**config.mk**
```make
export PLATFORM = ihp-sg13g2
export DESIGN_NAME = tri_eccerr_ctl
export DESIGN_NICKNAME = d
export VERILOG_FILES = /design/src/rtl/trilib_pkg.sv /design/src/rtl/tri_eccerr_cnt.sv /design/src/rtl/tri_eccerr_ctl.sv
export SDC_FILE = /design/constraint.sdc
export NUM_CORES = 1
export LEC_CHECK = 0
export BUFFER_PORTS_ARGS = -buffer_cell sg13g2_buf_2
export CAP_MARGIN = 10
export CORE_MARGIN = 20
export CORE_UTILIZATION = 32
export DETAILED_ROUTE_END_ITERATION = 8
export PLACE_DENSITY = 0.89
export SLEW_MARGIN = 5
export SYNTH_ARGS = -nofsm -noshare
export SYNTH_HDL_FRONTEND = slang
export SYNTH_SLANG_ARGS = --single-unit
```
**constraint.sdc**
```tcl
create_clock -name nclk -period 0.88 [get_ports nclk]
set_input_delay 0 -clock nclk [delete_from_list [all_inputs] [get_ports nclk]]
set_output_delay 0 -clock nclk [all_outputs]
set_load 0.01 [all_outputs]
```
**src/rtl/trilib_pkg.sv**
```systemverilog
// Shared ECC-error control definitions: FSM encoding and
// SBE counter width/saturation helpers.
package trilib_pkg;

  localparam logic [0:0] ST_IDLE  = 1'b0;
  localparam logic [0:0] ST_WBREQ = 1'b1;

  localparam int unsigned CNT_W = 8;

  localparam logic [CNT_W-1:0] CNT_SAT = 8'hFF;

  // Increment that sticks at the saturation value.
  function automatic logic [CNT_W-1:0] sat_inc(
    input logic [CNT_W-1:0] v
  );
    return (v == CNT_SAT) ? v : v + CNT_W'(1);
  endfunction

endpackage

```
**src/rtl/tri_eccerr_cnt.sv**
```systemverilog
// Saturating SBE event counter; a clear in the same cycle as
// an increment leaves the count at one.
module tri_eccerr_cnt
  import trilib_pkg::*;
(
  input  logic             clk_i,
  input  logic             rst_ni,
  input  logic             clr_i,
  input  logic             inc_i,
  output logic [CNT_W-1:0] cnt_o
);

  logic [CNT_W-1:0] cnt_q;
  logic [CNT_W-1:0] cnt_d;

  // Clear takes priority, then the increment is applied.
  always_comb begin
    cnt_d = cnt_q;
    if (clr_i) begin
      cnt_d = inc_i ? CNT_W'(1) : '0;
    end else if (inc_i) begin
      cnt_d = sat_inc(cnt_q);
    end
  end

  // Counter register with synchronous active-low reset.
  always_ff @(posedge clk_i) begin
    if (!rst_ni) begin
      cnt_q <= '0;
    end else begin
      cnt_q <= cnt_d;
    end
  end

  assign cnt_o = cnt_q;

endmodule

```
**src/rtl/tri_eccerr_ctl.sv**
```systemverilog
// ECC error controller: SBE counting, threshold and UE capture.
// Corrected write-back path enabled by TRI_ECC_WRITEBACK_EN.
module tri_eccerr_ctl
  import trilib_pkg::*;
#(
  parameter int REGSIZE = 64,
  parameter int ADDRW   = 8
) (
  input  logic               nclk,
  input  logic               rst_n,
  input  logic               rd_val,
  input  logic [ADDRW-1:0]   rd_addr,
  input  logic [REGSIZE-1:0] rd_corrd,
  input  logic               rd_sbe,
  input  logic               rd_ue,
  input  logic [7:0]         err_thresh,
  input  logic               err_clr,
  output logic               wb_val,
  input  logic               wb_rdy,
  output logic [ADDRW-1:0]   wb_addr,
  output logic [REGSIZE-1:0] wb_data,
  output logic               busy,
  output logic [7:0]         sbe_cnt,
  output logic               thresh_int,
  output logic               ue_int,
  output logic [ADDRW-1:0]   ue_addr,
  output logic               sbe_drop
);

  logic q_sbe;
  logic q_ue;

  // A UE masks any coincident SBE flag.
  assign q_sbe = rd_val & rd_sbe & ~rd_ue;
  assign q_ue  = rd_val & rd_ue;

  tri_eccerr_cnt u_cnt (
    .clk_i  (nclk),
    .rst_ni (rst_n),
    .clr_i  (err_clr),
    .inc_i  (q_sbe),
    .cnt_o  (sbe_cnt)
  );

  logic             thr_q;
  logic             thr_d;
  logic             ue_int_q;
  logic             ue_int_d;
  logic [ADDRW-1:0] ue_addr_q;
  logic [ADDRW-1:0] ue_addr_d;

  // Sticky threshold and first-UE capture, clear before event.
  always_comb begin
    thr_d     = thr_q;
    ue_int_d  = ue_int_q;
    ue_addr_d = ue_addr_q;
    if (err_clr) begin
      thr_d     = 1'b0;
      ue_int_d  = 1'b0;
      ue_addr_d = '0;
    end else if ((err_thresh != 8'd0)
                 && (sbe_cnt >= err_thresh)) begin
      thr_d = 1'b1;
    end
    if (q_ue && !ue_int_d) begin
      ue_int_d  = 1'b1;
      ue_addr_d = rd_addr;
    end
  end

  // Error status registers.
  always_ff @(posedge nclk) begin
    if (!rst_n) begin
      thr_q     <= 1'b0;
      ue_int_q  <= 1'b0;
      ue_addr_q <= '0;
    end else begin
      thr_q     <= thr_d;
      ue_int_q  <= ue_int_d;
      ue_addr_q <= ue_addr_d;
    end
  end

  assign thresh_int = thr_q;
  assign ue_int     = ue_int_q;
  assign ue_addr    = ue_addr_q;

`ifdef TRI_ECC_WRITEBACK_EN
  logic [0:0]         st_q;
  logic [0:0]         st_d;
  logic [ADDRW-1:0]   wba_q;
  logic [ADDRW-1:0]   wba_d;
  logic [REGSIZE-1:0] wbd_q;
  logic [REGSIZE-1:0] wbd_d;
  logic               drop_q;
  logic               drop_d;

  // Write-back request FSM; payload frozen until accepted.
  always_comb begin
    st_d   = st_q;
    wba_d  = wba_q;
    wbd_d  = wbd_q;
    drop_d = err_clr ? 1'b0 : drop_q;
    case (st_q)
      ST_IDLE: begin
        if (q_sbe) begin
          st_d  = ST_WBREQ;
          wba_d = rd_addr;
          wbd_d = rd_corrd;
        end
      end
      ST_WBREQ: begin
        if (q_sbe) begin
          drop_d = 1'b1;
        end
        if (wb_rdy) begin
          st_d = ST_IDLE;
        end
      end
      default: st_d = ST_IDLE;
    endcase
  end

  // FSM and payload registers; reset abandons a pending request.
  always_ff @(posedge nclk) begin
    if (!rst_n) begin
      st_q   <= ST_IDLE;
      wba_q  <= '0;
      wbd_q  <= '0;
      drop_q <= 1'b0;
    end else begin
      st_q   <= st_d;
      wba_q  <= wba_d;
      wbd_q  <= wbd_d;
      drop_q <= drop_d;
    end
  end

  assign wb_val   = (st_q == ST_WBREQ);
  assign busy     = (st_q == ST_WBREQ);
  assign wb_addr  = wba_q;
  assign wb_data  = wbd_q;
  assign sbe_drop = drop_q;
`else
  logic unused_wb;

  assign unused_wb = ^{wb_rdy, rd_corrd};

  assign wb_val   = 1'b0;
  assign busy     = 1'b0;
  assign wb_addr  = '0;
  assign wb_data  = '0;
  assign sbe_drop = 1'b0;
`endif

endmodule
```
After elaboration in Yosys (flattened, before gate mapping)
Cells that the tools add are included.
{ "classes": {"add_sub_neg": 1, "n_reduce_logical": 8, "n_bitwise": 5, "eq_ne": 2, "magnitude_cmp": 1, "muxes": 8} }
{ "op_table": {"columns": ["cell", "count"], "rows": [
  ["8-bit two-way mux", 5],
  ["8-bit by 1-bit adder with 8-bit output, second input constant", 1],
  ["8-bit == test, second input constant", 1],
  ["8-bit greater-or-equal comparator", 1],
  ["8-bit nonzero test", 1],
  ["2-bit nonzero test", 2],
  ["1-bit bitwise AND", 3],
  ["1-bit two-way mux", 3],
  ["1-bit logical AND", 2],
  ["2-bit != test, second input constant", 1],
  ["1-bit inverter", 2],
  ["2-bit AND reduction", 1],
  ["2-bit OR reduction", 1],
  ["1-bit zero test", 1]
]} }
{ "word_totals": {"input_bits": 87, "regBits": 18} }

Logic depth before layout (Yosys ltp)
Gate-level depths: netlist of the first run.
{ "logic_depth": {"depth_word": 4, "depth_mapped": 6, "mapped_depth_nobuf": 5} }

Modules after synthesis
From an unflattened synthesis of the first run, not the netlist that was laid out.
{ "unflattened": {"hier_cells": 194, "hier_area_um2": 2463.8} }
{ "by_module_without_submodules": {"columns": ["module", "area_per_inst_um2", "cells_each", "instances", "seq_area_each_um2"], "rows": [
  ["tri_eccerr_ctl", 1692.7, 149, 1, 489.9],
  ["tri_eccerr_cnt", 771.1, 45, 1, 391.9]
]} }

Worst setup path before layout of the first run
Ideal clock, no wire load.
{ "synth_timing": {"path_type": "register to register", "startpoint": "register u_cnt.cnt_q[1], in the netlist u_cnt.cnt_o[1]", "endpoint": "register u_cnt.cnt_q[5], in the netlist u_cnt.cnt_o[5]", "setup_slack_ps": 7, "n_path_buf": 0, "arrival_ps": 750, "setup_ps": 123, "period_less_slack_ps": 873, "path_stages_with_launch": 6, "path_cell_list": "dfrbpq_1 nand3_1 nor2_2 nand4_1 xor2_1 nor2_1"} }
{ "synth_via": {"elab_chain_cells": 4, "elab_cells_between_ends": 7, "classes_between": "add/sub: 1; eq/ne: 2; mux: 3; reduce/logical: 1"} }
{ "synth_lines": {"columns": ["element", "line_no", "rtl"], "rows": [
  ["start: declaration", "tri_eccerr_cnt.sv:13", "logic [CNT_W-1:0] cnt_q;"],
  ["start signal: assignment", "tri_eccerr_cnt.sv:31", "cnt_q <= cnt_d;"],
  ["8-bit by 1-bit adder with 8-bit output", "trilib_pkg.sv:16", "return (v == CNT_SAT) ? v : v + CNT_W'(1);"],
  ["8-bit two-way mux", "trilib_pkg.sv:16", null],
  ["8-bit two-way mux", "tri_eccerr_cnt.sv:21", "end else if (inc_i) begin"],
  ["8-bit two-way mux", "tri_eccerr_cnt.sv:19", "if (clr_i) begin"]
]} }
Several ways; a longest one is shown, not always the timed one. The select of a mux whose other input is x is not followed.
A chain may end at the register's enable or synchronous reset.

Worst setup path after layout of the first run
{ "layout_timing": {"startpoint": "register u_cnt.cnt_q[1], in the netlist u_cnt.cnt_o[1]", "endpoint": "register u_cnt.cnt_q[4], in the netlist u_cnt.cnt_o[4]"} }
The elaborated chain is that of the path after synthesis.

==> impl_metrics.csv, run 1 <==
group,metric,value,unit
cells_and_area,stdcell_count,290,
critical_path,cp-start-kind,"register",
sta,rsz0062_at_grt,"yes",
routing,metal2_length,4.18,mm
critical_path,path_common_cell,"nand3_1",
sta,drv_fanout,0,
cells_and_area,fillers,427,
sta,setup_ws,-0.0206,ns
routing,post_drt_via_cell_ratio,4.20,
critical_path,critPathKind,"reg -> reg",
sta,setup_viol,3,
run,drv_cap,0,
sta,holdWs,0.00391,ns
routing,drtAntennaViolNets,0,
die,die_area,15800,um^2
sta,fin_skew,0.00336,ns
die,boundaryPins,180,
critical_path,r2r_start,"u_cnt.cnt_o[1]",
critical_path,reg2reg_slack,-0.02,ns
cells_and_area,nNetsFinal,377,
cts,cts_buffers,5,
die,design.core.area,6780,um^2
routing,drt_wl_total,6.49,mm
cts,ctsLongestPathBuffers,2,
yosys,synth_area_per_cell,11.8,um^2
sta,period_needed,0.901,ns
cells_and_area,syn2layout_area_growth,37.7,%
critical_path,timing.rr.end,"u_cnt.cnt_o[4]",
cts,cts_tree,"done",
power_and_ir_drop,p_per_area,550,nW/um^2
critical_path,crit_path_start,"u_cnt.cnt_o[1]",
critical_path,cp.required,0.94,ns
critical_path,path_cells,"nand3_1 > nor2_2 > buf_1 > nand3_1 > xor2_1 > nor2_1",
placed_design,gp_congestion,0.566,
cells_and_area,final_util,0.477,
yosys,netlist_instances,199,
power_and_ir_drop,power_leakage,231,nW
cts,root_buffer,"buf_4",
yosys,synth.distinct_cells,22,
critical_path,ff2ff_path_depth,6,
routing,wl_metal4,199,um
global_routing,antenna_found_initial,0,
power_and_ir_drop,vdd_drop_max,3.42,mV
die,die_h,126,um
status,status,"finished, violations left",
critical_path,cp.arrival,0.96,ns
yosys,synth-seq-cells,18,
critical_path,critPathMaxFanout,4,
critical_path,cp-end-kind,"register",
yosys,yosysWarnings,1,
global_routing,first_global_vias,1174,
sta,totalNegativeSetupSlack,-0.0273,ns
sta,fmax,1110,MHz
sta,slew_violations,0,
global_routing,grt_pass1_wl,9.05,mm
cts,cts.sinks,18,
die,tap_cells,0,
routing,drc_errors,0,
die,start_util,0.346,
status,violations,"negative setup slack",
cts,clkSlewWorstSetupHoldPaths,0.04,ns
placed_design,port_buffers,39,
critical_path,max_stage_delay,0.19,ns
cells_and_area,antenna_cells,0,
routing,drt-pass1-iter-count,4,
cts,h-tree-depth,2,
cells_and_area,regArea,889,um^2
routing,wl_metal3,2.11,mm
routing,route.detailed.wl_per_inst,22.4,um
worst_hold_path,min_path_type,"in -> reg",
global_routing,grt_max_degree,9,
sta,fin_crit_sh,1.02,
critical_path,cp_slowest_cell,"dfrbpq_2",
die,rows,21,
die,dieWidth,126,um
cells_and_area,drive_gt1_frac,0.207,
worst_hold_path,min_from,"rd_addr[6]",
placed_design,placed_cells,267,
yosys,yosysSeqAreaShare,0.376,
critical_path,endpoint,"u_cnt.cnt_o[4]",
cts,clk_latency,0.18,ns
placed_design,dp_hpwl,5.57,mm
sta,worst_pin_slew,0.204,ns
yosys,syn_area,2350,um^2
global_routing,grt_util_all_layers,0.0542,
sta,hold_viol_final,0,
routing,vias,1217,
sta,relSlewSlack,0.919,
global_routing,overflow,0,
routing,drtIter0Drc,43,
cells_and_area,multi_input_comb_area,846,um^2
==> power by group <==
part,switching [W],total [W],internal [W]
registers,0.00000472,0.00113,0.00113
logic,0.000158,0.000243,0.0000846
clock network,0.000189,0.000404,0.000215
==> cell usage after synthesis (all sizes together) <==
library cell  instances  area share
and3                  3       0.016
tielo                 1      0.0031
nand3b                1      0.0054
nor2b                16       0.062
nand2                 4       0.012
a21oi                13       0.050
xor2                  2       0.012
buf                  78        0.24
nor2                  9       0.031
nor3                 12       0.046
nand2b                4       0.015
dfrbpq               18        0.38
tiehi                 1      0.0031
a22oi                 2      0.0092
a221oi                1      0.0062
and2                  2      0.0077
nand4                 1      0.0046
nand3                 5       0.019
o21ai                 6       0.023
inv                  16       0.037
nor4                  4       0.019
==> flip-flops by register name (all words and copies together), names as in the netlist <==
name	flops
u_cnt.cnt_o	8
ue_addr	8
thresh_int	1
ue_int	1
==> critical path, delay by kind of cell (launching register included) <==
family                 cells  cell delay, ns
XOR/XNOR                   1            0.13
buffers and inverters      1            0.10
flip-flops                 1            0.19
AND/OR/NAND/NOR            4            0.36
==> cell type report <==
| type | instances | area share |
|---|---|---|
| Clock inverter | 2 | 0.00337 |
| Sequential cell | 18 | 0.275 |
| Tie cell | 93 | 0.209 |
| Timing Repair Buffer | 71 | 0.202 |
| Multi-Input combinational cell | 85 | 0.262 |
| Inverter | 16 | 0.0269 |
| Clock buffer | 5 | 0.0224 |
==> cells in the final DEF, fill, tap and decap left out <==
master / synthesis / final
a21oi_1: 13 / 12
a21oi_2: 0 / 1
a221oi_1: 1 / 1
a22oi_1: 2 / 2
and2_1: 2 / 1
and2_2: 0 / 1
and3_1: 3 / 3
buf_1: 78 / 23
buf_2: 0 / 41
buf_4: 0 / 5
dfrbpq_1: 18 / 14
dfrbpq_2: 0 / 4
dlygate4sd3_1: 0 / 7
inv_1: 16 / 18
nand2_1: 4 / 4
nand2b_1: 4 / 4
nand3_1: 5 / 5
nand3b_1: 1 / 1
nand4_1: 1 / 1
nor2_1: 7 / 6
nor2_2: 2 / 3
nor2b_1: 16 / 14
nor2b_2: 0 / 2
nor3_1: 12 / 11
nor3_2: 0 / 1
nor4_1: 4 / 2
nor4_2: 0 / 2
o21ai_1: 6 / 6
tiehi: 1 / 18
tielo: 1 / 75
xor2_1: 2 / 2
==> per-stage QoR <==
stage                     instance area, um^2  total power (W)  worst slack (ns)
after detailed placement                 2910          0.00134           -0.0639
final                                    3230          0.00178           -0.0206
after global placement                   2910          0.00133            0.0168
after CTS                                3150          0.00176           -0.0327
after global routing                     3230          0.00185            -0.118
after floorplan                          3010          0.00133           0.00676
==> kinds of logic (layout without fill, tap and decap cells) <==
group | after synthesis | after routing | synth area share
flip-flops | 18 | 18 | 0.376
other | 2 | 93 | 0.00618
XOR/XNOR | 2 | 2 | 0.0124
buffers and inverters | 94 | 94 | 0.278
AO/OA/AOI/OAI | 22 | 22 | 0.0888
AND/OR/NAND/NOR | 61 | 61 | 0.239
==> timing repair <==
item                                   CTS  global route
pin swaps                                6             7
resized for setup                        4            10
setup buffers                            7             3
setup endpoints to repair                3            16
hold buffers                             6             1
endpoints found under the hold margin    6             1
==> worst min path at each step <==
stage,endpoint,cells past startpoint
after floorplan,ue_addr[0],2
after global placement,ue_addr[7],3
after detailed placement,u_cnt.cnt_o[0],3
after CTS,ue_addr[1],3
after global routing,ue_addr[1],3
final,ue_addr[6],3
==> per-layer routing <==
metal / track usage / share of wire / vias up
Metal5: 0 / 0 / -
Metal2: 0.168 / 0.64 / 517
Metal1: - / - / 668
Metal3: 0.0612 / 0.33 / 32
Metal4: 0.00149 / 0.031 / 0
Note: power is estimated with default switching activity, not from simulation.
==> inputs of run 2 (changes only) <==
--- a/config.mk
+++ b/config.mk
@@ -7,6 +7,7 @@
 export LEC_CHECK = 0
 export BUFFER_PORTS_ARGS = -buffer_cell sg13g2_buf_2
 export CAP_MARGIN = 10
+export CORE_ASPECT_RATIO = 1.2
 export CORE_MARGIN = 20
 export CORE_UTILIZATION = 32
 export DETAILED_ROUTE_END_ITERATION = 8
==> run 2 against run 1 <==
Net effect:
- the flow still finishes with violations (negative setup slack)
- routed wire length down 4.2%
- power down 0.43%
- die area up 0.18%
- first-iteration DRC count up 40%
==> impl_metrics.csv, run 2 (synthesis results as in run 1) <==
group,metric,value,unit
status,status,"finished, violations left",
status,violations,"negative setup slack",
placed_design,dp_hpwl,5.22,mm
global_routing,grt_max_degree,9,
cts,cts_buffers,5,
sta,setup_viol,4,
sta,fmax,1070,MHz
routing,drtIter0Drc,60,
cts,clk_latency,0.18,ns
sta,worst_pin_slew,0.180,ns
cts,clkSlewWorstSetupHoldPaths,0.04,ns
global_routing,grt_util_all_layers,0.0513,
critical_path,cp-end-kind,"register",
sta,hold_viol_final,0,
die,rows,24,
cells_and_area,stdcell_count,288,
worst_hold_path,worstHoldPathCells,3,
global_routing,overflow,0,
critical_path,cp.required,0.93,ns
die,boundaryPins,180,
power_and_ir_drop,total_power,0.00177,W
sta,slew_violations,0,
sta,fin_crit_sh,1.06,
cells_and_area,drive_gt1_frac,0.188,
run,drv_cap,0,
routing,drt_wl_total,6.21,mm
cts,h-tree-depth,2,
sta,drv_fanout,0,
power_and_ir_drop,vdd_drop_max,6.23,mV
power_and_ir_drop,p_per_area,552,nW/um^2
critical_path,critPathMaxFanout,3,
sta,rsz0062_at_grt,"yes",
global_routing,antenna_found_initial,0,
cts,root_buffer,"buf_4",
critical_path,ff2ff_path_depth,6,
die,start_util,0.333,
cells_and_area,antenna_cells,0,
sta,totalNegativeSetupSlack,-0.0969,ns
critical_path,cp-start-kind,"register",
sta,relSlewSlack,0.928,
routing,vias,1197,
die,die_h,134,um
placed_design,port_buffers,39,
routing,drt-pass1-iter-count,4,
cells_and_area,syn2layout_area_growth,36.6,%
die,dieWidth,118,um
cells_and_area,nNetsFinal,375,
cts,ctsLongestPathBuffers,2,
routing,drc_errors,0,
sta,fin_skew,0.00276,ns
die,die_area,15800,um^2
critical_path,cp.arrival,0.98,ns
cells_and_area,layout_commonest_cell,"tielo",
critical_path,critPathKind,"reg -> reg",
global_routing,first_global_vias,1175,
cts,cts_tree,"done",
placed_design,gp_congestion,0.555,
die,design.core.area,7050,um^2
placed_design,place_ws,-0.0525,ns
global_routing,grt_pass1_wl,8.55,mm
cells_and_area,fillers,438,
routing,drtAntennaViolNets,0,
routing,top_layer,"Metal4",
routing,wl_metal3,2.57,mm
sta,period_needed,0.930,ns
sta,setup_ws,-0.0503,ns
power_and_ir_drop,power_leakage,253,nW
routing,post_drt_via_cell_ratio,4.16,
die,tap_cells,0,
cells_and_area,layout_common_cells,"tielo, buf_2, buf_1, inv_1, tiehi",
placed_design,placed_cells,265,
worst_hold_path,min_path_type,"in -> reg",
routing,route.detailed.wl_per_inst,21.6,um
routing,wl_metal4,143,um
cts,cts.sinks,18,
routing,metal2_length,3.50,mm
-- run 2: cell types whose count changed in the layout (fill, tap and decap cells not counted) --
cell	before	now
nor2b_1	14	15
buf_8	0	1
nor2_1	6	7
buf_1	23	21
a21oi_2	1	0
a21oi_1	12	13
nor2_2	3	2
dfrbpq_1	14	16
nor2b_2	2	1
nor4_1	2	3
buf_2	41	40
dfrbpq_2	4	2
nor4_2	2	1
-- run 2: critical path, stage by stage, from the launching register on --
cell,delay (ns)
dfrbpq_2,0.20
buf_1,0.08
nor2b_1,0.11
nor4_1,0.05
nor4_2,0.16
o21ai_1,0.10
a21oi_1,0.10
-- run 2: area by class of cell --
class                   instances  area, um^2  share of cell area
clock buffers                   5        72.6              0.0226
clock inverters                 2        10.9             0.00340
inverters                      16        87.1              0.0272
multi-input cells              85         822               0.256
flip-flops and latches         18         885               0.276
tie cells                      93         675               0.211
repair buffers                 69         653               0.204
-- run 2: timing repair --
item                       CTS  global route
setup buffers                2             7
hold buffers                 7             0
gates resized for setup      3             4
pin swaps                    4             6
setup endpoints to repair    3            13
gates cloned                 0             0
hold endpoints to repair     7             0
-- run 2: stage by stage --
step | hold WS [ns] | util | cell area (um^2)
CTS | 0.00611 | 0.444 | 3130
global placement | 0.181 | 0.412 | 2910
global route | 0.0109 | 0.454 | 3210
detailed placement | 0.186 | 0.412 | 2910
floorplan | 0.117 | - | 3010
finish | 0.0133 | 0.454 | 3210
-- run 2: per-layer routing --
| layer | vias up | global-route usage |
|---|---|---|
| Metal5 | - | 0 |
| Metal4 | 0 | 0 |
| Metal3 | 29 | 0.0753 |
| Metal2 | 504 | 0.138 |
| Metal1 | 664 | - |
-- run 2: report_power, final --
part	internal, W	switching [W]	total [W]
sequential	0.00113	0.00000508	0.00113
clock	0.000215	0.000183	0.000399
combinational	0.0000867	0.000154	0.000241
total	0.00143	0.000342	0.00177
-- run 2: path summary, 6_finish.rpt --
path / start / to / slack, ns
worst max-delay path: u_cnt.cnt_o[1] / thresh_int / -0.05
worst min-delay path: rd_addr[7] / ue_addr[7] / 0.01
worst max register to register: u_cnt.cnt_o[1] / thresh_int / -0.05
worst min register to register: ue_addr[0] / ue_addr[0] / 0.35
